This run uses the ASAP7 PDK with modified .lib files. The gates' delay, capacitance and power values were changed, so the results differ from those of the original ASAP7. The other PDK files (.lef, .gds, wire RC) are unchanged.

**src/rtl/branch_outcome_tracker_if.sv**
```systemverilog
`default_nettype none
// ============================================================================
// Module   : branch_outcome_tracker_if
// Brief    : Fetch/execute/predictor-facing signal bundle of the tracker.
// Revision : 1.0 - initial release
// ============================================================================
interface branch_outcome_tracker_if #(
    parameter int LOW_ADDR_WIDTH = 8,
    parameter int PTR_WIDTH      = 2
);
    logic                      push_valid;
    logic [LOW_ADDR_WIDTH-1:0] push_addr;
    logic                      push_predict;
    logic                      push_ready;
    logic                      resolve_valid;
    logic                      resolve_taken;
    logic                      flush;
    logic                      renew_valid;
    logic                      last_predict;
    logic [LOW_ADDR_WIDTH-1:0] renew_addr;
    logic                      renew_result;
    logic                      mispredict;
    logic [PTR_WIDTH:0]        count;
    logic                      underflow_err;

    modport master (
        output push_valid, push_addr, push_predict, resolve_valid, resolve_taken, flush,
        input  push_ready, renew_valid, last_predict, renew_addr, renew_result,
               mispredict, count, underflow_err
    );

    modport slave (
        input  push_valid, push_addr, push_predict, resolve_valid, resolve_taken, flush,
        output push_ready, renew_valid, last_predict, renew_addr, renew_result,
               mispredict, count, underflow_err
    );
endinterface
`default_nettype wire

```
**src/rtl/branch_outcome_tracker.sv**
```systemverilog
`default_nettype none
// ============================================================================
// Module   : branch_outcome_tracker
// Brief    : In-order FIFO of in-flight branch predictions; retires the head on
//            resolve and reports the outcome to the predictor one cycle later.
// Revision : 1.0 - initial release
// ============================================================================
module branch_outcome_tracker #(
    parameter int LOW_ADDR_WIDTH = 8,
    parameter int DEPTH          = 4,
    parameter int PTR_WIDTH      = 2
) (
    input  wire logic               clk,
    input  wire logic               rst,
    branch_outcome_tracker_if.slave bus
);

    localparam logic [PTR_WIDTH:0]   c_FULL_COUNT = (PTR_WIDTH+1)'(DEPTH);
    localparam logic [PTR_WIDTH:0]   c_CNT_ONE    = (PTR_WIDTH+1)'(1);
    localparam logic [PTR_WIDTH-1:0] c_PTR_ONE    = PTR_WIDTH'(1);

    // Each entry is {addr, predicted direction}
    logic [LOW_ADDR_WIDTH:0]   r_mem [DEPTH];
    logic [PTR_WIDTH-1:0]      r_wr_ptr;
    logic [PTR_WIDTH-1:0]      r_rd_ptr;
    logic [PTR_WIDTH:0]        r_count;
    logic                      r_renew_valid;
    logic                      r_last_predict;
    logic [LOW_ADDR_WIDTH-1:0] r_renew_addr;
    logic                      r_renew_result;
    logic                      r_mispredict;
    logic                      r_underflow_err;

    logic                      w_full;
    logic                      w_empty;
    logic                      w_pop;
    logic                      w_squash;
    logic                      w_clear;
    logic                      w_push;
    logic [LOW_ADDR_WIDTH-1:0] w_head_addr;
    logic                      w_head_predict;

    assign w_full         = (r_count == c_FULL_COUNT);
    assign w_empty        = (r_count == '0);
    assign w_head_addr    = r_mem[r_rd_ptr][LOW_ADDR_WIDTH:1];
    assign w_head_predict = r_mem[r_rd_ptr][0];
    assign w_pop          = bus.resolve_valid & ~w_empty;
    // A wrong head prediction makes every younger entry wrong-path
    assign w_squash       = w_pop & (w_head_predict != bus.resolve_taken);
    assign w_clear        = w_squash | bus.flush;
    assign w_push         = bus.push_valid & ~w_full & ~w_clear;

    always_ff @(posedge clk) begin
        if (w_push) begin
            r_mem[r_wr_ptr] <= {bus.push_addr, bus.push_predict};
        end
    end

    always_ff @(posedge clk or posedge rst) begin
        if (rst) begin
            r_wr_ptr <= '0;
            r_rd_ptr <= '0;
            r_count  <= '0;
        end else if (w_clear) begin
            r_wr_ptr <= '0;
            r_rd_ptr <= '0;
            r_count  <= '0;
        end else begin
            if (w_push) begin
                r_wr_ptr <= r_wr_ptr + c_PTR_ONE;
            end
            if (w_pop) begin
                r_rd_ptr <= r_rd_ptr + c_PTR_ONE;
            end
            unique case ({w_push, w_pop})
                2'b10:   r_count <= r_count + c_CNT_ONE;
                2'b01:   r_count <= r_count - c_CNT_ONE;
                default: r_count <= r_count;
            endcase
        end
    end

    // Renew fields hold their last values between retirements
    always_ff @(posedge clk or posedge rst) begin
        if (rst) begin
            r_renew_valid   <= 1'b0;
            r_last_predict  <= 1'b0;
            r_renew_addr    <= '0;
            r_renew_result  <= 1'b0;
            r_mispredict    <= 1'b0;
            r_underflow_err <= 1'b0;
        end else begin
            r_renew_valid <= w_pop;
            r_mispredict  <= w_squash;
            if (w_pop) begin
                r_last_predict <= w_head_predict;
                r_renew_addr   <= w_head_addr;
                r_renew_result <= bus.resolve_taken;
            end
            if (bus.resolve_valid & w_empty) begin
                r_underflow_err <= 1'b1;
            end
        end
    end

    assign bus.push_ready    = ~w_full;
    assign bus.renew_valid   = r_renew_valid;
    assign bus.last_predict  = r_last_predict;
    assign bus.renew_addr    = r_renew_addr;
    assign bus.renew_result  = r_renew_result;
    assign bus.mispredict    = r_mispredict;
    assign bus.count         = r_count;
    assign bus.underflow_err = r_underflow_err;

endmodule
`default_nettype wire

```
**src/flat_wrapper.sv**
```systemverilog
// flat-port wrapper written by rule: the top's interface ports become plain ports
module branch_outcome_tracker_flat 
#(
    parameter int LOW_ADDR_WIDTH = 8,
    parameter int DEPTH          = 4,
    parameter int PTR_WIDTH      = 2
)
  (clk, rst, bus_push_valid, bus_push_addr, bus_push_predict, bus_resolve_valid, bus_resolve_taken, bus_flush, bus_push_ready, bus_renew_valid, bus_last_predict, bus_renew_addr, bus_renew_result, bus_mispredict, bus_count, bus_underflow_err);
  branch_outcome_tracker_if #(.LOW_ADDR_WIDTH(LOW_ADDR_WIDTH), .PTR_WIDTH(PTR_WIDTH)) bus_i ();
  input  wire logic clk;
  input  wire logic rst;
  input wire logic [$bits(bus_i.push_valid)-1:0] bus_push_valid;
  input wire logic [$bits(bus_i.push_addr)-1:0] bus_push_addr;
  input wire logic [$bits(bus_i.push_predict)-1:0] bus_push_predict;
  input wire logic [$bits(bus_i.resolve_valid)-1:0] bus_resolve_valid;
  input wire logic [$bits(bus_i.resolve_taken)-1:0] bus_resolve_taken;
  input wire logic [$bits(bus_i.flush)-1:0] bus_flush;
  output wire logic [$bits(bus_i.push_ready)-1:0] bus_push_ready;
  output wire logic [$bits(bus_i.renew_valid)-1:0] bus_renew_valid;
  output wire logic [$bits(bus_i.last_predict)-1:0] bus_last_predict;
  output wire logic [$bits(bus_i.renew_addr)-1:0] bus_renew_addr;
  output wire logic [$bits(bus_i.renew_result)-1:0] bus_renew_result;
  output wire logic [$bits(bus_i.mispredict)-1:0] bus_mispredict;
  output wire logic [$bits(bus_i.count)-1:0] bus_count;
  output wire logic [$bits(bus_i.underflow_err)-1:0] bus_underflow_err;
  assign bus_i.push_valid = bus_push_valid;
  assign bus_i.push_addr = bus_push_addr;
  assign bus_i.push_predict = bus_push_predict;
  assign bus_i.resolve_valid = bus_resolve_valid;
  assign bus_i.resolve_taken = bus_resolve_taken;
  assign bus_i.flush = bus_flush;
  assign bus_push_ready = bus_i.push_ready;
  assign bus_renew_valid = bus_i.renew_valid;
  assign bus_last_predict = bus_i.last_predict;
  assign bus_renew_addr = bus_i.renew_addr;
  assign bus_renew_result = bus_i.renew_result;
  assign bus_mispredict = bus_i.mispredict;
  assign bus_count = bus_i.count;
  assign bus_underflow_err = bus_i.underflow_err;
  branch_outcome_tracker #(.LOW_ADDR_WIDTH(LOW_ADDR_WIDTH), .DEPTH(DEPTH), .PTR_WIDTH(PTR_WIDTH)) u_core (.clk(clk), .rst(rst), .bus(bus_i));
endmodule
```
**config.mk**
```make
export PLATFORM = asap7
export DESIGN_NAME = branch_outcome_tracker_flat
export DESIGN_NICKNAME = d
export VERILOG_FILES = /design/src/rtl/branch_outcome_tracker_if.sv /design/src/rtl/branch_outcome_tracker.sv /design/src/flat_wrapper.sv
export SDC_FILE = /design/constraint.sdc
export NUM_CORES = 1
export LEC_CHECK = 0
export CORE_AREA = 1 1 9.8 10
export CORNER = WC
export CTS_BUF_LIST = BUFx4_ASAP7_75t_R BUFx8_ASAP7_75t_R
export DETAILED_ROUTE_END_ITERATION = 16
export DIE_AREA = 0 0 10.8 11
export DONT_BUFFER_PORTS = 1
export GPL_ROUTABILITY_DRIVEN = 0
export PLACE_DENSITY_LB_ADDON = 0.25
export SETUP_SLACK_MARGIN = 5.0
export SYNTH_ARGS = -nofsm -noshare
export SYNTH_HDL_FRONTEND = slang
export SYNTH_SLANG_ARGS = --single-unit
export WC_NLDM_LIB_FILES = /design/modified/asap7sc7p5t_AO_RVT_SS_nldm_211120.lib /design/modified/asap7sc7p5t_INVBUF_RVT_SS_nldm_220122.lib /design/modified/asap7sc7p5t_OA_RVT_SS_nldm_211120.lib /design/modified/asap7sc7p5t_SIMPLE_RVT_SS_nldm_211120.lib /design/modified/asap7sc7p5t_SEQ_RVT_SS_nldm_220123.lib
```
**constraint.sdc**
```tcl
# times in ps, capacitances in fF
create_clock -name clk -period 730 [get_ports clk]
set_input_delay 0 -clock clk [delete_from_list [all_inputs] [get_ports clk]]
set_output_delay 0 -clock clk [all_outputs]
set_load 5 [all_outputs]
```
**asap7_excerpts/config.mk**
```make
# From asap7/config.mk (excerpt)
# A value set with ?= is a default, which the design's own settings replace.
export DONT_USE_CELLS          = *x1p*_ASAP7* *xp*_ASAP7*
export DONT_USE_CELLS          += SDF* ICG*
export IO_PLACER_H             ?= M4
export IO_PLACER_V             ?= M5
export MIN_ROUTING_LAYER       ?= M2
export MIN_CLK_ROUTING_LAYER   ?= M4
export MAX_ROUTING_LAYER       ?= M7
```
**asap7_excerpts/tech.lef**
```lef
# From asap7/lef/asap7_tech_1x_201209.lef (excerpt)
LAYER M1
  TYPE ROUTING ;
  DIRECTION VERTICAL ;
  PITCH 0.036 ;
  WIDTH 0.018 ;
END M1
LAYER M2
  TYPE ROUTING ;
  DIRECTION HORIZONTAL ;
  WIDTH 0.018 ;
  PITCH 0.045 0.036 ;
END M2
LAYER M3
  TYPE ROUTING ;
  DIRECTION VERTICAL ;
  PITCH 0.036 ;
  WIDTH 0.018 ;
END M3
LAYER M4
  TYPE ROUTING ;
  DIRECTION HORIZONTAL ;
  PITCH 0.048 ;
  WIDTH 0.024 ;
END M4
LAYER M5
  TYPE ROUTING ;
  DIRECTION VERTICAL ;
  PITCH 0.048 ;
  WIDTH 0.024 ;
END M5
LAYER M6
  TYPE ROUTING ;
  DIRECTION HORIZONTAL ;
  PITCH 0.064 ;
  WIDTH 0.032 ;
END M6
LAYER M7
  TYPE ROUTING ;
  DIRECTION VERTICAL ;
  PITCH 0.064 ;
  WIDTH 0.032 ;
  TYPE ROUTING ;
  DIRECTION VERTICAL ;
END M7
# From asap7/lef/asap7sc7p5t_28_R_1x_220121a.lef (excerpt)
SITE asap7sc7p5t
  CLASS CORE ;
  SIZE 0.054 BY 0.270 ;
END asap7sc7p5t
```
**asap7_excerpts/setRC.tcl**
```tcl
# From asap7/setRC.tcl (excerpt)
# kohm/um and fF/um, for estimates until the routed wires are extracted.
set_layer_rc -layer M2 -resistance 4.62311E-02 -capacitance 1.84542E-01
set_layer_rc -layer M3 -resistance 3.63251E-02 -capacitance 1.53955E-01
set_layer_rc -layer M4 -resistance 2.03083E-02 -capacitance 1.89434E-01
set_layer_rc -layer M5 -resistance 1.93005E-02 -capacitance 1.71593E-01
set_layer_rc -layer M6 -resistance 1.18619E-02 -capacitance 1.76146E-01
set_layer_rc -layer M7 -resistance 1.25311E-02 -capacitance 1.47030E-01
set_wire_rc -signal -resistance 3.23151E-02 -capacitance 1.73323E-01
set_wire_rc -clock -resistance 5.13971E-02 -capacitance 1.44549E-01
```
**asap7_excerpts/modified/cells.lib**
```liberty
/* Modified .lib (not the original ASAP7 values) */
/* An excerpt, not the whole library; the values are the modified ones that the flow read. It holds,
   for a selection of cell families, the type with the most instances after synthesis of run 1. Some
   cells of the worst setup path after layout of run 1 are included. Some of that path's arcs have
   their delay table, with only the index points near the path's slews and loads. Of an arc's
   conditions, only those that set its delay on the path are kept. The other tables are samples, cut
   to their first index points. All files have the units and conditions of the first. Other cells,
   attributes and tables are omitted. */
/* /design/modified/asap7sc7p5t_AO_RVT_SS_nldm_211120.lib (modified) */
library (asap7sc7p5t_AO_RVT_SS_nldm_211120) {
  delay_model : table_lookup;
  capacitive_load_unit (1,ff);
  leakage_power_unit : "1pW";
  time_unit : "1ps";
  voltage_unit : "1V";
  nom_voltage : 0.63;
  lu_table_template (delay_template_7x7_x1) {
    variable_1 : input_net_transition;
    variable_2 : total_output_net_capacitance;
  }
  cell (AO21x1_ASAP7_75t_R) {
    area : 0.08748;
    leakage_power () {
      value : 1787.04;
    }
    pin (Y) {
      direction : output;
      function : "(A1 * A2) + (B)";
      max_capacitance : 46.08;
    }
    pin (A1) {
      direction : input;
      capacitance : 0.45791;
    }
    pin (A2) {
      direction : input;
      capacitance : 0.470144;
    }
    pin (B) {
      direction : input;
      capacitance : 0.470935;
    }
  }
  cell (AO21x2_ASAP7_75t_R) {
    area : 0.10206;
    pin (Y) {
      direction : output;
      function : "(A1 * A2) + (B)";
      max_capacitance : 92.16;
      timing () {
        related_pin : "A1";
        timing_sense : positive_unate;
        timing_type : combinational;
        cell_fall (delay_template_7x7_x1) {
          index_1 ("20, 40");
          index_2 ("1.44, 2.88");
          values ( \
            "54.1133, 61.1551", \
            "62.5181, 69.7587" \
          );
        }
      }
    }
    pin (A1) {
      direction : input;
      capacitance : 0.458308;
    }
    pin (A2) {
      direction : input;
      capacitance : 0.471421;
    }
    pin (B) {
      direction : input;
      capacitance : 0.471956;
    }
  }
}
/* /design/modified/asap7sc7p5t_INVBUF_RVT_SS_nldm_220122.lib (modified) */
library (asap7sc7p5t_INVBUF_RVT_SS_nldm_211120) {
  lu_table_template (delay_template_7x7_x1) {
    variable_1 : input_net_transition;
    variable_2 : total_output_net_capacitance;
  }
  cell (BUFx2_ASAP7_75t_R) {
    area : 0.0729;
    leakage_power () {
      value : 3526.63;
    }
    pin (Y) {
      direction : output;
      function : "A";
      max_capacitance : 92.16;
      timing () {
        related_pin : "A";
        timing_sense : positive_unate;
        timing_type : combinational;
        cell_rise (delay_template_7x7_x1) {
          index_1 ("20, 40");
          index_2 ("1.44, 2.88, 5.76");
          values ( \
            "42.7527, 50.2937, 64.1211", \
            "52.4839, 60.0541, 73.8944" \
          );
        }
      }
    }
    pin (A) {
      direction : input;
      capacitance : 0.450785;
    }
  }
  cell (INVx1_ASAP7_75t_R) {
    area : 0.04374;
    leakage_power () {
      value : 827.375;
    }
    pin (Y) {
      direction : output;
      function : "!A";
      max_capacitance : 46.08;
    }
    pin (A) {
      direction : input;
      capacitance : 0.659793;
    }
  }
  cell (INVx3_ASAP7_75t_R) {
    area : 0.0729;
    pin (Y) {
      direction : output;
      function : "!A";
      max_capacitance : 92.16;
      timing () {
        related_pin : "A";
        timing_sense : negative_unate;
        timing_type : combinational;
        cell_rise (delay_template_7x7_x1) {
          index_1 ("10, 20, 40, 80");
          index_2 ("11.52, 23.04");
          values ( \
            "42.7209, 76.2309", \
            "47.7206, 81.1938", \
            "58.061, 91.426", \
            "77.5061, 112.005" \
          );
        }
      }
    }
    pin (A) {
      direction : input;
      capacitance : 1.87207;
    }
  }
}
/* /design/modified/asap7sc7p5t_OA_RVT_SS_nldm_211120.lib (modified) */
library (asap7sc7p5t_OA_RVT_SS_nldm_211120) {
  lu_table_template (delay_template_7x7_x1) {
    variable_1 : input_net_transition;
    variable_2 : total_output_net_capacitance;
  }
  power_lut_template (power_template_7x7_x1) {
    variable_1 : input_transition_time;
    variable_2 : total_output_net_capacitance;
  }
  cell (OA211x2_ASAP7_75t_R) {
    area : 0.11664;
    pin (Y) {
      direction : output;
      function : "(A1 * B * C) + (A2 * B * C)";
      max_capacitance : 92.16;
      timing () {
        related_pin : "C";
        timing_sense : positive_unate;
        timing_type : combinational;
        when : "(A1 * A2 * B)";
        cell_fall (delay_template_7x7_x1) {
          index_1 ("80, 160");
          index_2 ("1.44, 2.88, 5.76");
          values ( \
            "119.139, 128.036, 142.225", \
            "157.202, 166.801, 181.534" \
          );
        }
      }
    }
    pin (A1) {
      direction : input;
      capacitance : 0.475144;
    }
    pin (A2) {
      direction : input;
      capacitance : 0.505473;
    }
    pin (B) {
      direction : input;
      capacitance : 0.383189;
    }
    pin (C) {
      direction : input;
      capacitance : 0.393914;
    }
  }
  cell (OA21x2_ASAP7_75t_R) {
    area : 0.10206;
    leakage_power () {
      value : 2595.51;
    }
    pin (Y) {
      direction : output;
      function : "(A1 * B) + (A2 * B)";
      max_capacitance : 92.16;
      internal_power () {
        related_pin : "B";
        when : "(!A1 * A2)";
        rise_power (power_template_7x7_x1) {
          index_1 ("5, 10");
          index_2 ("1.44, 2.88, 5.76");
          values ( \
            "0.0812159, 0.0847836, 0.0881076", \
            "0.0800795, 0.0835216, 0.0869029" \
          );
        }
      }
    }
    pin (A1) {
      direction : input;
      capacitance : 0.538655;
    }
    pin (A2) {
      direction : input;
      capacitance : 0.57007;
    }
    pin (B) {
      direction : input;
      capacitance : 0.558188;
    }
  }
}
/* /design/modified/asap7sc7p5t_SIMPLE_RVT_SS_nldm_211120.lib (modified) */
library (asap7sc7p5t_SIMPLE_RVT_SS_nldm_211120) {
  lu_table_template (delay_template_7x7_x1) {
    variable_1 : input_net_transition;
    variable_2 : total_output_net_capacitance;
  }
  power_lut_template (power_template_7x7_x1) {
    variable_1 : input_transition_time;
    variable_2 : total_output_net_capacitance;
  }
  cell (AND3x1_ASAP7_75t_R) {
    area : 0.08748;
    leakage_power () {
      value : 2533.1;
    }
    pin (Y) {
      direction : output;
      function : "(A * B * C)";
      max_capacitance : 46.08;
      timing () {
        related_pin : "A";
        timing_sense : positive_unate;
        timing_type : combinational;
        cell_rise (delay_template_7x7_x1) {
          index_1 ("5, 10");
          index_2 ("0.72, 1.44");
          values ( \
            "38.512, 45.5179", \
            "39.9657, 46.9303" \
          );
        }
      }
    }
    pin (A) {
      direction : input;
      capacitance : 0.587075;
    }
    pin (B) {
      direction : input;
      capacitance : 0.546912;
    }
    pin (C) {
      direction : input;
      capacitance : 0.546067;
    }
  }
  cell (NAND2x1_ASAP7_75t_R) {
    area : 0.08748;
    leakage_power () {
      value : 1693.03;
    }
    pin (Y) {
      direction : output;
      function : "(!A) + (!B)";
      max_capacitance : 46.08;
      timing () {
        related_pin : "A";
        timing_sense : negative_unate;
        timing_type : combinational;
        cell_rise (delay_template_7x7_x1) {
          index_1 ("5, 10");
          index_2 ("0.72, 1.44, 2.88");
          values ( \
            "24.3049, 32.0116, 47.1004", \
            "26.9746, 34.7475, 49.8989" \
          );
        }
      }
    }
    pin (A) {
      direction : input;
      capacitance : 0.832409;
    }
    pin (B) {
      direction : input;
      capacitance : 0.832;
    }
  }
  cell (NOR2x2_ASAP7_75t_R) {
    area : 0.1458;
    leakage_power () {
      value : 2840.31;
    }
    pin (Y) {
      direction : output;
      function : "(!A * !B)";
      max_capacitance : 92.16;
      timing () {
        related_pin : "A";
        timing_sense : negative_unate;
        timing_type : combinational;
        cell_rise (delay_template_7x7_x1) {
          index_1 ("5, 10, 20");
          index_2 ("1.44, 2.88, 5.76");
          values ( \
            "21.8238, 29.2069, 43.7846", \
            "24.3608, 31.7953, 46.4275", \
            "28.7427, 36.2251, 50.9128" \
          );
        }
      }
    }
    pin (A) {
      direction : input;
      capacitance : 1.84633;
    }
    pin (B) {
      direction : input;
      capacitance : 1.96576;
    }
  }
  cell (OR3x1_ASAP7_75t_R) {
    area : 0.08748;
    leakage_power () {
      value : 2403.48;
    }
    pin (Y) {
      direction : output;
      function : "(A) + (B) + (C)";
      max_capacitance : 46.08;
      timing () {
        related_pin : "B";
        timing_sense : positive_unate;
        timing_type : combinational;
        cell_fall (delay_template_7x7_x1) {
          index_1 ("20, 40, 80");
          index_2 ("0.72, 1.44");
          values ( \
            "52.0061, 58.2989", \
            "56.9679, 63.2773", \
            "65.5164, 72.0793" \
          );
        }
      }
      internal_power () {
        related_pin : "C";
        rise_power (power_template_7x7_x1) {
          index_1 ("5, 10");
          index_2 ("0.72, 1.44, 2.88");
          values ( \
            "0.0448864, 0.0464963, 0.0477662", \
            "0.0439892, 0.0455997, 0.046955" \
          );
        }
      }
    }
    pin (A) {
      direction : input;
      capacitance : 0.543687;
    }
    pin (B) {
      direction : input;
      capacitance : 0.505794;
    }
    pin (C) {
      direction : input;
      capacitance : 0.50631;
    }
  }
  cell (OR4x1_ASAP7_75t_R) {
    area : 0.10206;
    pin (Y) {
      direction : output;
      function : "(A) + (B) + (C) + (D)";
      max_capacitance : 46.08;
      timing () {
        related_pin : "C";
        timing_sense : positive_unate;
        timing_type : combinational;
        cell_rise (delay_template_7x7_x1) {
          index_1 ("80, 160");
          index_2 ("2.88, 5.76, 11.52");
          values ( \
            "63.2316, 84.5653, 126.762", \
            "76.5993, 97.8753, 140.131" \
          );
        }
      }
    }
    pin (A) {
      direction : input;
      capacitance : 0.548448;
    }
    pin (B) {
      direction : input;
      capacitance : 0.504781;
    }
    pin (C) {
      direction : input;
      capacitance : 0.500794;
    }
    pin (D) {
      direction : input;
      capacitance : 0.519697;
    }
  }
  cell (TIEHIx1_ASAP7_75t_R) {
    area : 0.04374;
    leakage_power () {
      value : 1.15109;
    }
    pin (H) {
      direction : output;
      function : "1";
    }
  }
  cell (XNOR2x2_ASAP7_75t_R) {
    area : 0.16038;
    leakage_power () {
      value : 3181.56;
    }
    pin (Y) {
      direction : output;
      function : "(A * B) + (!A * !B)";
      max_capacitance : 92.16;
      timing () {
        related_pin : "A";
        timing_sense : positive_unate;
        timing_type : combinational;
        when : "B";
        cell_rise (delay_template_7x7_x1) {
          index_1 ("5, 10, 20");
          index_2 ("1.44, 2.88");
          values ( \
            "43.1827, 51.1521", \
            "44.9748, 52.947", \
            "48.5069, 56.4645" \
          );
        }
      }
    }
    pin (A) {
      direction : input;
      capacitance : 0.84806;
    }
    pin (B) {
      direction : input;
      capacitance : 0.807264;
    }
  }
}
/* /design/modified/asap7sc7p5t_SEQ_RVT_SS_nldm_220123.lib (modified) */
library (asap7sc7p5t_SEQ_RVT_SS_nldm_220123) {
  lu_table_template (delay_template_7x7) {
    variable_1 : input_net_transition;
    variable_2 : total_output_net_capacitance;
  }
  power_lut_template (passive_power_template_7x1) {
    variable_1 : input_transition_time;
  }
  cell (DFFASRHQNx1_ASAP7_75t_R) {
    area : 0.37908;
    pin (QN) {
      direction : output;
      function : "IQN";
      max_capacitance : 46.08;
      timing () {
        related_pin : "CLK";
        timing_sense : non_unate;
        timing_type : rising_edge;
        cell_fall (delay_template_7x7) {
          index_1 ("20, 40, 80");
          index_2 ("1.44, 2.88, 5.76");
          values ( \
            "124.751, 143.357, 170.271", \
            "133.796, 152.415, 179.31", \
            "148.274, 166.894, 193.817" \
          );
        }
      }
    }
    pin (CLK) {
      direction : input;
      capacitance : 0.377564;
    }
    pin (D) {
      direction : input;
      capacitance : 0.459196;
    }
    pin (RESETN) {
      direction : input;
      capacitance : 0.612502;
    }
    pin (SETN) {
      direction : input;
      capacitance : 0.892977;
    }
    ff (IQN,IQNN) {
      clear : "!SETN";
      clocked_on : "CLK";
      next_state : "!D";
      preset : "!RESETN";
    }
  }
  cell (DFFHQNx1_ASAP7_75t_R) {
    area : 0.2916;
    leakage_power () {
      value : 6233.52;
    }
    pin (QN) {
      direction : output;
      function : "IQN";
      max_capacitance : 46.08;
    }
    pin (CLK) {
      direction : input;
      capacitance : 0.388575;
      internal_power () {
        when : "(!D * !QN)";
        fall_power (passive_power_template_7x1) {
          index_1 ("5, 10");
          values ( \
            "0.261755, 0.260535" \
          );
        }
      }
    }
    pin (D) {
      direction : input;
      capacitance : 0.456512;
    }
    ff (IQN,IQNN) {
      clocked_on : "CLK";
      next_state : "!D";
    }
  }
}
```
Results with the modified .lib:
* After elaboration in Yosys (flattened, before gate mapping)
Memories as Yosys holds them, arrays and structs flattened.
Cells that the tools add are included.
** Storage, ports and cells
- Flip-flop bits (word level) :: 20
- RAM bits :: 36
- Input port bits :: 15
- Output and inout bits :: 17
- Memories :: 1
** Operators by class
- $add $sub $neg :: 4
- Equality and inequality tests :: 4
- Multiplexer cells :: 8
- Bitwise operators :: 9
- Reductions and logical operators :: 4
** Memories
- u_core.r_mem :: words 4, width 9, read ports 1, clocked after Yosys merged registers in 0, wr ports 1, RTL line branch_outcome_tracker.sv:23 : logic [LOW_ADDR_WIDTH:0] r_mem [DEPTH];
** Operators by type and width (number)
- $mux W2 :: 4
- $pmux W3 S2 :: 1
- $and A1 B1 Y1 :: 5
- $add A2 B1 Y2 const B :: 2
- $reduce_bool A2 Y1 :: 2
- $add A3 B1 Y3 const B :: 1
- $eq A3 B3 Y1 const B :: 1
- $logic_not A3 Y1 :: 1
- $mux W3 :: 1
- $not A1 Y1 :: 3
- $reduce_bool A3 Y1 :: 1
- $sub A3 B1 Y3 const B :: 1
- $eq A2 B1 Y1 const B :: 1
- $eq A2 B2 Y1 const B :: 1
- $mux W1 :: 2
- $ne A1 B1 Y1 :: 1
- $or A1 B1 Y1 :: 1

* Depth between registers and ports, before layout
Gate-level depths: netlist of run 1.
- Word-level depth :: 10
- Gate-level depth with buffers :: 8
- Mapped depth without buffers :: 7

* Worst setup path after synthesis of run 1
OpenSTA, ideal clock, no wires.
- Kind :: register to register
- Start :: register u_core.r_rd_ptr[0]
- End :: memory u_core.r_mem[0][0] in the netlist's numbering
- Setup time :: 37.2 ps
- Arrival time :: 606.0 ps
- Data required time :: 692.8 ps
- Setup slack :: 86.7 ps
- Stages on the path, launching flop included :: 9
- Buffers on the path :: 2
- Clock period less this slack :: 643.3 ps
- Cells stage by stage :: DFFASRHQNx1 > BUFx6f > OA211x2 > OR3x1 > AO21x2 > INVx3 > OR4x1 > AO32x1 > BUFx3
** Between the ends
- Cells in the longest elaborated chain, start to end :: 8
** RTL lines
- from (decl) :: RTL line branch_outcome_tracker.sv:25 : logic [PTR_WIDTH-1:0] r_rd_ptr;
- from (signal assigned) :: RTL line branch_outcome_tracker.sv:73 : r_rd_ptr <= r_rd_ptr + c_PTR_ONE;
- $mem_v2 Z4 W9
- $ne A1 B1 Y1 :: RTL line branch_outcome_tracker.sv:49 : assign w_squash = w_pop & (w_head_predict != bus.resolve_taken);
- $and A1 B1 Y1 :: RTL line branch_outcome_tracker.sv:49
- $or A1 B1 Y1 :: RTL line branch_outcome_tracker.sv:50 : assign w_clear = w_squash | bus.flush;
- $not A1 Y1 :: RTL line branch_outcome_tracker.sv:51 : assign w_push = bus.push_valid & ~w_full & ~w_clear;
- $and A1 B1 Y1 :: RTL line branch_outcome_tracker.sv:51
- $mux W1 :: RTL line branch_outcome_tracker.sv:54 : if (w_push) begin
- $mux W1 (implied by the code) :: RTL line branch_outcome_tracker.sv:55 : r_mem[r_wr_ptr] <= {bus.push_addr, bus.push_predict};
- to (decl) :: RTL line branch_outcome_tracker.sv:23
Every way passes these cells.

* Final worst setup path of run 1
- Start :: register u_core.r_rd_ptr[1]
- End :: memory u_core.r_mem[0][4] in the netlist's numbering
The elaborated chain is that of the path after synthesis.

* Use of the excerpt's cells after synthesis of run 1
** Instances and area
- INVx1 :: number 60, total area 2.624 um^2
- DFFHQNx1 :: number 36, total area 10.498 um^2
- OR3x1 :: number 31, total area 2.712 um^2
- OA21x2 :: number 30, total area 3.062 um^2
- NAND2x1 :: number 23, total area 2.012 um^2
- DFFASRHQNx1 :: number 20, total area 7.582 um^2
- OA211x2 :: number 19, total area 2.216 um^2
- AND3x1 :: number 15, total area 1.312 um^2
- AO21x1 :: number 12, total area 1.050 um^2
- BUFx2 :: number 12, total area 0.875 um^2
- XNOR2x2 :: number 4, total area 0.642 um^2
- NOR2x2 :: number 2, total area 0.292 um^2
- OR4x1 :: number 2, total area 0.204 um^2
- AO21x2 :: number 1, total area 0.102 um^2
- INVx3 :: number 1, total area 0.073 um^2
- TIEHIx1 :: number 1, total area 0.044 um^2
- other types (12) :: number 44, total area 4.680 um^2
- total :: number 313, total area 39.978 um^2

* Worst setup path after layout of run 1, arc by arc
With extracted wires. A load is pins plus wire; the timer also models wire resistance, so a delay can differ from the table's value at that load.
** Start of the path
- Kind :: register to register
- Clock arrival at the launching flip-flop :: 124.7 ps
** Arc by arc
- DFFASRHQNx1 :: arc CLK to QN, transitions rise to fall, input wire delay 0.0 ps, slew at the input 62.5 ps, fanout 5, load 3.41 fF, cell delay 165.5 ps
- OA211x2 :: arc C to Y, transitions fall to fall, input wire delay 0.2 ps, slew at the input 86.6 ps, fanout 3, load 2.28 fF, cell delay 127.5 ps
- OR3x1 :: arc B to Y, transitions fall to fall, input wire delay 0.2 ps, slew at the input 42.1 ps, fanout 1, load 0.62 fF, cell delay 56.5 ps
- AO21x2 :: arc A1 to Y, transitions fall to fall, input wire delay 0.1 ps, slew at the input 20.2 ps, fanout 2, load 2.63 fF, cell delay 59.9 ps
- INVx3 :: arc A to Y, transitions fall to rise, input wire delay 0.2 ps, slew at the input 32.3 ps, fanout 18, load 13.47 fF, cell delay 59.2 ps
- OR4x1 :: arc C to Y, transitions rise to rise, input wire delay 1.0 ps, slew at the input 97.7 ps, fanout 9, load 4.98 fF, cell delay 81.3 ps
- AO32x1 :: arc B1 to Y, transitions rise to rise, input wire delay 0.6 ps, slew at the input 90.5 ps, fanout 1, load 0.80 fF, cell delay 75.4 ps
- BUFx2 :: arc A to Y, transitions rise to rise, input wire delay 0.1 ps, slew at the input 32.6 ps, fanout 1, load 0.56 fF, cell delay 44.3 ps
** End of the path
- Arrival time :: 796.5 ps
- Data required time :: 833.1 ps
- Setup slack :: 36.6 ps

Results with the modified .lib:
==> qor.yml, run 1 <==
fin_crit_ps: 693
route.detailed.drc: 0
power.net_switching_uw: 91.8
startpoint: "u_core.r_rd_ptr[1]$_DFFE_PP0P_"
dieArea_um2: 119
final_max_slew_viol_count: 0
grt_max_degree: 35
power.total_uw: 214
setup_ws_ps: 36.6
p_leak_uw: 0.921
r2r_slack_ps: 37
cts-root-buf: "BUFx4"
clk_latency_ps: 126
crit_arrival_ps: 797
path_clk_slew_ps: 65
synth_seq_area_share_pct: 45.2
postSynthAreaPerCell_um2: 0.128
r2r_end: "u_core.r_mem[0][4]$_DFFE_PP_"
slowest_stage: "DFFASRHQNx1"
synth_cell_types: 28
rsz0062_at_grt: "no"
fin_skew_ps: 8.69
seqPwrFrac_pct: 36.8
worst_pin_slew_ps: 208
end_kind: "flop"
syn_to_final_growth_pct: 22.2
cts_tree: "done"
vias: 2995
path_buf_inv: 2
holdCritPathClass: "in2async"
netlist_instances: 313
drive_gt1_share_pct: 41.1
num-nets-final: 430
grt_usage_pct: 8.33
outcome: "complete, no violations"
r2r_cells: 7
fin_setup_tns_ps: 0
mostFrequentLayoutCell: "BUFx2"
wl_um: 793
first_iter_violations: 67
criticalPathCategory: "reg2reg"
h-tree-depth: 2
die_h_um: 11
finalHoldViolations: 0
final_cell_mix: "BUFx2, INVx1, DFFHQNx1"
dr.pass1.iters: 3
grt_pass1_wl_um: 1270
power_frac_clock_pct: 15.1
core_um2: 77.9
power_density_mw_per_mm2: 4390
crit_path_max_fanout: 18
cts_buffers: 5
power_frac_comb_pct: 48.1
grt-ovfl-total: 0
vdd_ir_drop_max_uv: 1310
place_ws_ps: 71.9
whs_ps: 2.34
io_pins: 32
endpoint: "u_core.r_mem[0][4]$_DFFE_PP_"
switching_share_pct: 42.8
cts_buffer_depth: 2
ys_warn_count: 1
path_cells: "OA211x2 > OR3x1 > AO21x2 > INVx3 > OR4x1 > AO32x1 > BUFx2"
maxSlewHeadroom_pct: 35.0
startpoint_type: "flop"
setup_violations: 0
place_hpwl_um: 515
path_delay_family: "compound AO/OA/AOI/OAI gates"
rows: 33
die_width_um: 10.8
ant_nets: 0
initial_core_util_pct: 51.3
internal_power_uw: 122
synth_seq_cells: 56
vias_per_cell: 6.21
netlist_area_um2: 40.0
timing.rr.start: "u_core.r_rd_ptr[1]$_DFFE_PP0P_"
first_global_vias: 2781
max_freq_mhz: 1440
cp.required_ps: 833
fin_crit_sh_pct: 95.0
diodes: 0
cts_num_sinks: 56
port_buffers: 0
worst-path-stages: 7
drt-wirelength-per-cell_um: 1.65
max_cap_violations: 0
cp_slowest_stage_delay_ps: 165
==> state kept, by name (all words and copies together) (netlist names) <==
register                  cells
u_core.bus.renew_valid        1
u_core.r_mem                 36
u_core.r_wr_ptr               2
u_core.bus.renew_addr         8
u_core.bus.mispredict         1
u_core.bus.last_predict       1
u_core.bus.underflow_err      1
u_core.r_rd_ptr               2
u_core.bus.count              3
u_core.bus.renew_result       1
==> power groups by stage <==
| stage | Clock, uW | Sequential, uW | Combinational, uW |
|---|---|---|---|
| 6_report | 32.4 | 79.0 | 103 |
| 5_1_grt | 34.5 | 80.4 | 109 |
| 4_1_cts | 32.9 | 79.2 | 99.6 |
| 3_5_place_dp | 0 | 80.8 | 87.1 |
| 3_3_place_gp | 0 | 80.6 | 86.4 |
| 2_1_floorplan | 0 | 79.2 | 84.5 |
==> per-layer routing <==
layer  wire length, um  GRT usage [%]  up-vias  part of all wire, %
M3                 372           16.0      181                   47
M7                   0              0        -                    0
M2                 312           20.7     1574                   39
M4                  86           2.14       23                   11
M1                   -              -     1217                    -
M6                   0              0        0                    0
M5                  21           2.03        0                  2.6
==> stage by stage <==
| stage | util (%) | area [um2] | instances |
|---|---|---|---|
| finish | 62.7 | 48.9 | 482 |
| detailed placement | 53.3 | 41.5 | 385 |
| floorplan | - | 40.8 | 332 |
| CTS | 61.8 | 48.2 | 474 |
| global route | 62.7 | 48.9 | 482 |
| global placement | 53.3 | 41.5 | 385 |
==> logic make-up after synthesis <==
kind of cell    Yosys count  share of synthesized area, %
flops                    56                          45.2
xor+xnor                  4                          1.60
simple gates             90                          20.6
other cells               1                         0.109
buf+inv                  87                          12.6
compound gates           75                          19.9
==> cell usage after synthesis <==
cell type,number,share of area [%]
OA211x2,19,5.5
AND3x1,15,3.3
BUFx3,10,2.2
BUFx6f,1,0.36
TIEHIx1,1,0.11
AO32x1,9,2.6
AO21x1,12,2.6
INVx1,60,6.6
NOR2x2,2,0.73
OAI21x1,4,1.2
DFFHQNx1,36,26
NAND3x1,1,0.40
NOR2x1,2,0.44
DFFASRHQNx1,20,19
BUFx12f,1,0.66
AND4x1,10,2.6
AO21x2,1,0.26
OR4x1,2,0.51
OA21x2,30,7.7
AND2x2,3,0.66
INVx3,1,0.18
INVx2,1,0.15
BUFx4f,1,0.29
OR3x1,31,6.8
NAND2x1,23,5.0
XNOR2x2,4,1.6
OR2x2,1,0.22
BUFx2,12,2.2
==> cell type report <==
class                      count  area [um2]
fill                         432        29.1
sequential                    56        18.1
multi-input combinational    169        16.8
timing repair buffer         101        7.63
inverter                      62        2.76
tap                           66        1.92
tie                           20       0.875
clock buffer                   5       0.510
clock inverter                 3       0.262
==> worst min path at each step <==
stage	end
floorplan	u_core.bus.underflow_err$_DFFE_PP0P_
global placement	u_core.bus.underflow_err$_DFFE_PP0P_
detailed placement	u_core.bus.underflow_err$_DFFE_PP0P_
CTS	u_core.r_mem[3][6]$_DFFE_PP_
global route	u_core.r_mem[3][0]$_DFFE_PP_
finish	u_core.bus.renew_addr[4]$_DFFE_PP0P_
==> tightest hold or removal path: stages <==
cell	delay (ps)
BUFx2	33
INVx1	15
BUFx2	35
BUFx3	33
BUFx2	95
==> repair_timing <==
| action | in CTS | in global routing |
|---|---|---|
| resized for setup | 0 | 0 |
| setup endpoints to repair | 0 | 16 |
| hold buffers | 81 | 2 |
| setup buffers | 0 | 6 |
| hold endpoints to repair | 76 | 2 |
Note: power is estimated with default switching activity, not from simulation.
==> run 2: changes to the inputs <==
REMOVE_ABC_BUFFERS = 1   (was not set)
Results with the modified .lib:
==> run 2 against run 1 <==
Effect of this change:
- sequential power barely moved
- largest power group unchanged
- critical path depth is the same
- global-route usage grew 0.28 points
- largest cell class unchanged
==> qor.yml, run 2 (synthesis results as in run 1) <==
rows: 33
timing.rr.start: "u_core.r_rd_ptr[1]$_DFFE_PP0P_"
mostFrequentLayoutCell: "INVx1"
design_area_um2: 46.1
vdd_ir_drop_max_uv: 1070
placed_area_um2: 41.8
initial_core_util_pct: 51.3
die_h_um: 11
max_cap_violations: 0
criticalPathCategory: "reg2reg"
final_max_slew_viol_count: 0
fin_setup_tns_ps: 0
drt-wirelength-per-cell_um: 1.80
drive_gt1_share_pct: 35.0
die_width_um: 10.8
cts_buffers: 5
dp.cells: 388
cts_resized: 0
first_iter_violations: 101
cts_num_sinks: 56
outcome: "complete, no violations"
switching_share_pct: 41.8
fin_crit_sh_pct: 96.0
power_frac_comb_pct: 45.0
startpoint_type: "flop"
dieArea_um2: 119
setup_violations: 0
power_density_mw_per_mm2: 4420
final_cell_mix: "INVx1, BUFx2, DFFHQNx1"
first_global_vias: 2683
internal_power_uw: 118
utilization_pct: 59.2
maxSlewHeadroom_pct: 30.2
cts-root-buf: "BUFx4"
max_freq_mhz: 1430
core_um2: 77.9
fin_skew_ps: 7.73
grt_usage_pct: 8.60
cp_slowest_stage_delay_ps: 176
grt-ovfl-total: 0
fin_cells: 443
diodes: 0
num-nets-final: 391
grt_pass1_wl_um: 1290
grt_max_degree: 24
dr.pass1.iters: 4
setup_ws_ps: 28.9
h-tree-depth: 2
path_delay_family: "compound AO/OA/AOI/OAI gates"
worst_pin_slew_ps: 223
cts_buffer_depth: 2
crit_arrival_ps: 793
holdCritPathClass: "in2reg"
vias_per_cell: 6.56
cts_tree: "done"
place_hpwl_um: 528
port_buffers: 0
clk_latency_ps: 121
syn_to_final_growth_pct: 15.4
regMostFlops: "u_core.r_mem"
path_cells: "OA211x2 > OAI21x1 > AO21x2 > BUFx3 > AND2x2 > AND4x1 > BUFx2"
route.detailed.drc: 0
path_buf_inv: 2
min_from: "bus_push_addr[0]"
p_leak_uw: 0.838
largest_reg_flops: 36
wl_um: 796
end_kind: "flop"
rsz0062_at_grt: "no"
place_ws_ps: 57.5
power.net_switching_uw: 85.2
path_clk_slew_ps: 55
power_frac_clock_pct: 16.3
slowest_stage: "DFFASRHQNx1"
cp.required_ps: 822
finalHoldViolations: 0
startpoint: "u_core.r_rd_ptr[1]$_DFFE_PP0P_"
crit_path_max_fanout: 23
seqPwrFrac_pct: 38.7
fin_crit_ps: 701
ant_nets: 0
vias: 2904
io_pins: 32
==> run 2: tightest hold or removal path: cells and delay by family <==
family	cells	cell delay [ps]
buffers and inverters	2	79
AOI/OAI and AO/OA	1	47
and+or+nand+nor	1	33
==> run 2: layer usage <==
metal | track usage (%) | wire length (um) | share of wire (%)
M7 | 0 | 0 | 0
M6 | 0 | 0 | 0
M5 | 2.13 | 20 | 2.5
M4 | 2.28 | 108 | 14
M3 | 16.7 | 371 | 47
M2 | 21.0 | 296 | 37
==> run 2: path summary, 6_finish.rpt <==
path	to	slack [ps]	depth (start not counted)
min in group asynchronous	u_core.bus.renew_result$_DFFE_PP0P_	11	5
max in group asynchronous	u_core.r_rd_ptr[0]$_DFFE_PP0P_	665	5
setup reg to reg	u_core.bus.count[2]$_DFFE_PP0P_	29	7
hold / removal	u_core.r_mem[0][1]$_DFFE_PP_	2	4
hold reg to reg	u_core.r_mem[0][3]$_DFFE_PP_	139	2
setup / recovery	u_core.bus.count[2]$_DFFE_PP0P_	29	7
==> run 2: power by group through the flow <==
| stage | logic, uW | clock network (uW) | registers, uW |
|---|---|---|---|
| detailed placement | 87.1 | 0 | 80.9 |
| global placement | 86.3 | 0 | 80.5 |
| CTS | 90.5 | 33.7 | 79.2 |
| global route | 97.0 | 35.4 | 80.5 |
| finish | 91.6 | 33.2 | 78.8 |
| floorplan | 75.2 | 0 | 82.6 |
==> run 2: layout make-up <==
class                   instances  area (um2)
well taps                      66        1.92
fillers                       464        31.8
multi-input cells             169        16.8
tie cells                      20       0.875
flip-flops and latches         56        18.1
inverters                      62        2.76
repair buffers                 62        4.77
clock buffers                   8       0.889
==> run 2: timing repair <==
action / CTS / global route
endpoints found under the hold margin: 67 / 2
endpoints found under the setup margin: 0 / 1
setup buffers: 0 / 2
hold buffers: 43 / 2
==> run 2: through the flow <==
step           power [uW]  hold WS, ps
2_1_floorplan         158         15.1
3_3_place_gp          167         15.4
3_5_place_dp          168         16.0
4_1_cts               203        0.297
5_1_grt               213         1.72
6_report              204         2.25
==> run 3: changes to the inputs <==
HOLD_SLACK_MARGIN = 8.0   (was not set)
TNS_END_PERCENT = 1   (was not set)
Results with the modified .lib:
==> run 3 against run 2 <==
Effect of this change:
- worst setup slack worse by 0.71 ps
- via count up 2.6%
- count of clock-buffer cells in the layout unchanged
- global-route usage up 0.23 points
- utilization up 1.8 points
- wire length up 2.4%
- critical path type unchanged
- critical endpoint unchanged
==> qor.yml, run 3 (synthesis results as in run 1) <==
outcome: "complete, no violations"
mostFrequentLayoutCell: "BUFx2"
cp.required_ps: 822
path_buf_inv: 2
max_cap_violations: 0
grt-ovfl-total: 0
cts_num_sinks: 56
cts_buffer_depth: 2
crit_arrival_ps: 794
die_width_um: 10.8
maxSlewHeadroom_pct: 29.6
grt_max_degree: 24
first_global_vias: 2785
cts_resized: 0
slowest_stage: "DFFASRHQNx1"
rsz0062_at_grt: "no"
p_leak_uw: 0.879
power.total_uw: 205
path_clk_slew_ps: 57
end_kind: "flop"
final_max_slew_viol_count: 0
path_delay_family: "compound AO/OA/AOI/OAI gates"
criticalPathCategory: "reg2reg"
ant_nets: 0
num-nets-final: 410
finalHoldViolations: 0
utilization_pct: 60.9
crit_path_max_fanout: 23
worst_pin_slew_ps: 225
cp_slowest_stage_delay_ps: 176
path_cells: "OA211x2 > OAI21x1 > AO21x2 > BUFx3 > AND2x2 > AND4x1 > BUFx2"
whs_ps: 12.4
port_buffers: 0
final_cell_mix: "BUFx2, INVx1, DFFHQNx1"
holdCritPathClass: "in2async"
clk_latency_ps: 122
route.detailed.drc: 0
vdd_ir_drop_max_uv: 1250
cts_tree: "done"
fin_crit_ps: 702
drt-wirelength-per-cell_um: 1.76
die_h_um: 11
wl_um: 815
startpoint_type: "flop"
core_um2: 77.9
syn_to_final_growth_pct: 18.8
dieArea_um2: 119
h-tree-depth: 2
setup_violations: 0
fillers: 466
dr.pass1.iters: 4
regMostFlops: "u_core.r_mem"
cts_buffers: 5
grt_usage_pct: 8.84
fin_crit_sh_pct: 96.1
power_density_mw_per_mm2: 4320
place_ws_ps: 57.5
vias_per_cell: 6.45
setup_ws_ps: 28.2
drive_gt1_share_pct: 38.1
io_pins: 32
place_hpwl_um: 528
max_freq_mhz: 1420
vias: 2979
first_iter_violations: 87
fin_skew_ps: 8.70
diodes: 0
grt_pass1_wl_um: 1320
largest_reg_flops: 36
initial_core_util_pct: 51.3
cts-root-buf: "BUFx4"
rows: 33
## run 3: cell count changes in the layout (fill, tap and decap cells not counted), sizes merged
| cell | delta |
|---|---|
| BUF | +19 |
## run 3: area by class of cell
type                    count  area (um2)  area share, %
multi-input cells         169        16.8           35.4
inverters                  62        2.76           5.80
flip-flops and latches     56        18.1           38.1
well taps                  66        1.92           4.05
clock buffers               8       0.889           1.87
repair buffers             81        6.15           13.0
tie cells                  20       0.875           1.84
## run 3: worst min-delay path: cells and delay by family
family | cells | cell delay [ps]
buffers and inverters | 5 | 214
## run 3: path summary, 6_finish.rpt
path / endpoint / slack, ps / depth (start not counted) / start
setup / recovery: u_core.bus.count[2]$_DFFE_PP0P_ / 28 / 7 / u_core.r_rd_ptr[1]$_DFFE_PP0P_
min in group clk: u_core.r_mem[2][3]$_DFFE_PP_ / 16 / 5 / bus_push_addr[2]
max in group asynchronous: u_core.bus.renew_addr[4]$_DFFE_PP0P_ / 663 / 5 / rst
hold / removal: u_core.bus.renew_result$_DFFE_PP0P_ / 12 / 5 / rst
hold reg to reg: u_core.r_mem[0][3]$_DFFE_PP_ / 139 / 2 / u_core.r_mem[0][3]$_DFFE_PP_
setup reg to reg: u_core.bus.count[2]$_DFFE_PP0P_ / 28 / 7 / u_core.r_rd_ptr[1]$_DFFE_PP0P_
## run 3: report_power, final
| part | total, uW | switching (uW) | internal, uW |
|---|---|---|---|
| logic | 93.2 | 54.5 | 38.1 |
| registers | 78.8 | 12.7 | 65.9 |
| clock network | 33.2 | 18.5 | 14.7 |
## run 3: layer usage
metal,wire [um],vias up,GRT usage (%)
M3,383,193,17.4
M1,-,1177,-
M4,92,21,2.17
M2,315,1588,21.3
M6,0,0,0
M5,23,0,2.31
M7,0,-,0
## run 3: repair_timing
item / in CTS / in global routing
hold endpoints to repair: 76 / 0
hold buffers: 64 / 0
endpoints found under the setup margin: 0 / 1
setup buffers: 0 / 2
## run 3: metrics by stage
stage | instances | TNS, ps | area [um2]
after global placement | 388 | 0 | 41.8
after floorplan | 307 | -8538 | 38.5
after CTS | 460 | 0 | 47.3
after detailed placement | 388 | 0 | 41.8
final | 462 | 0 | 47.5
after global routing | 462 | 0 | 47.5
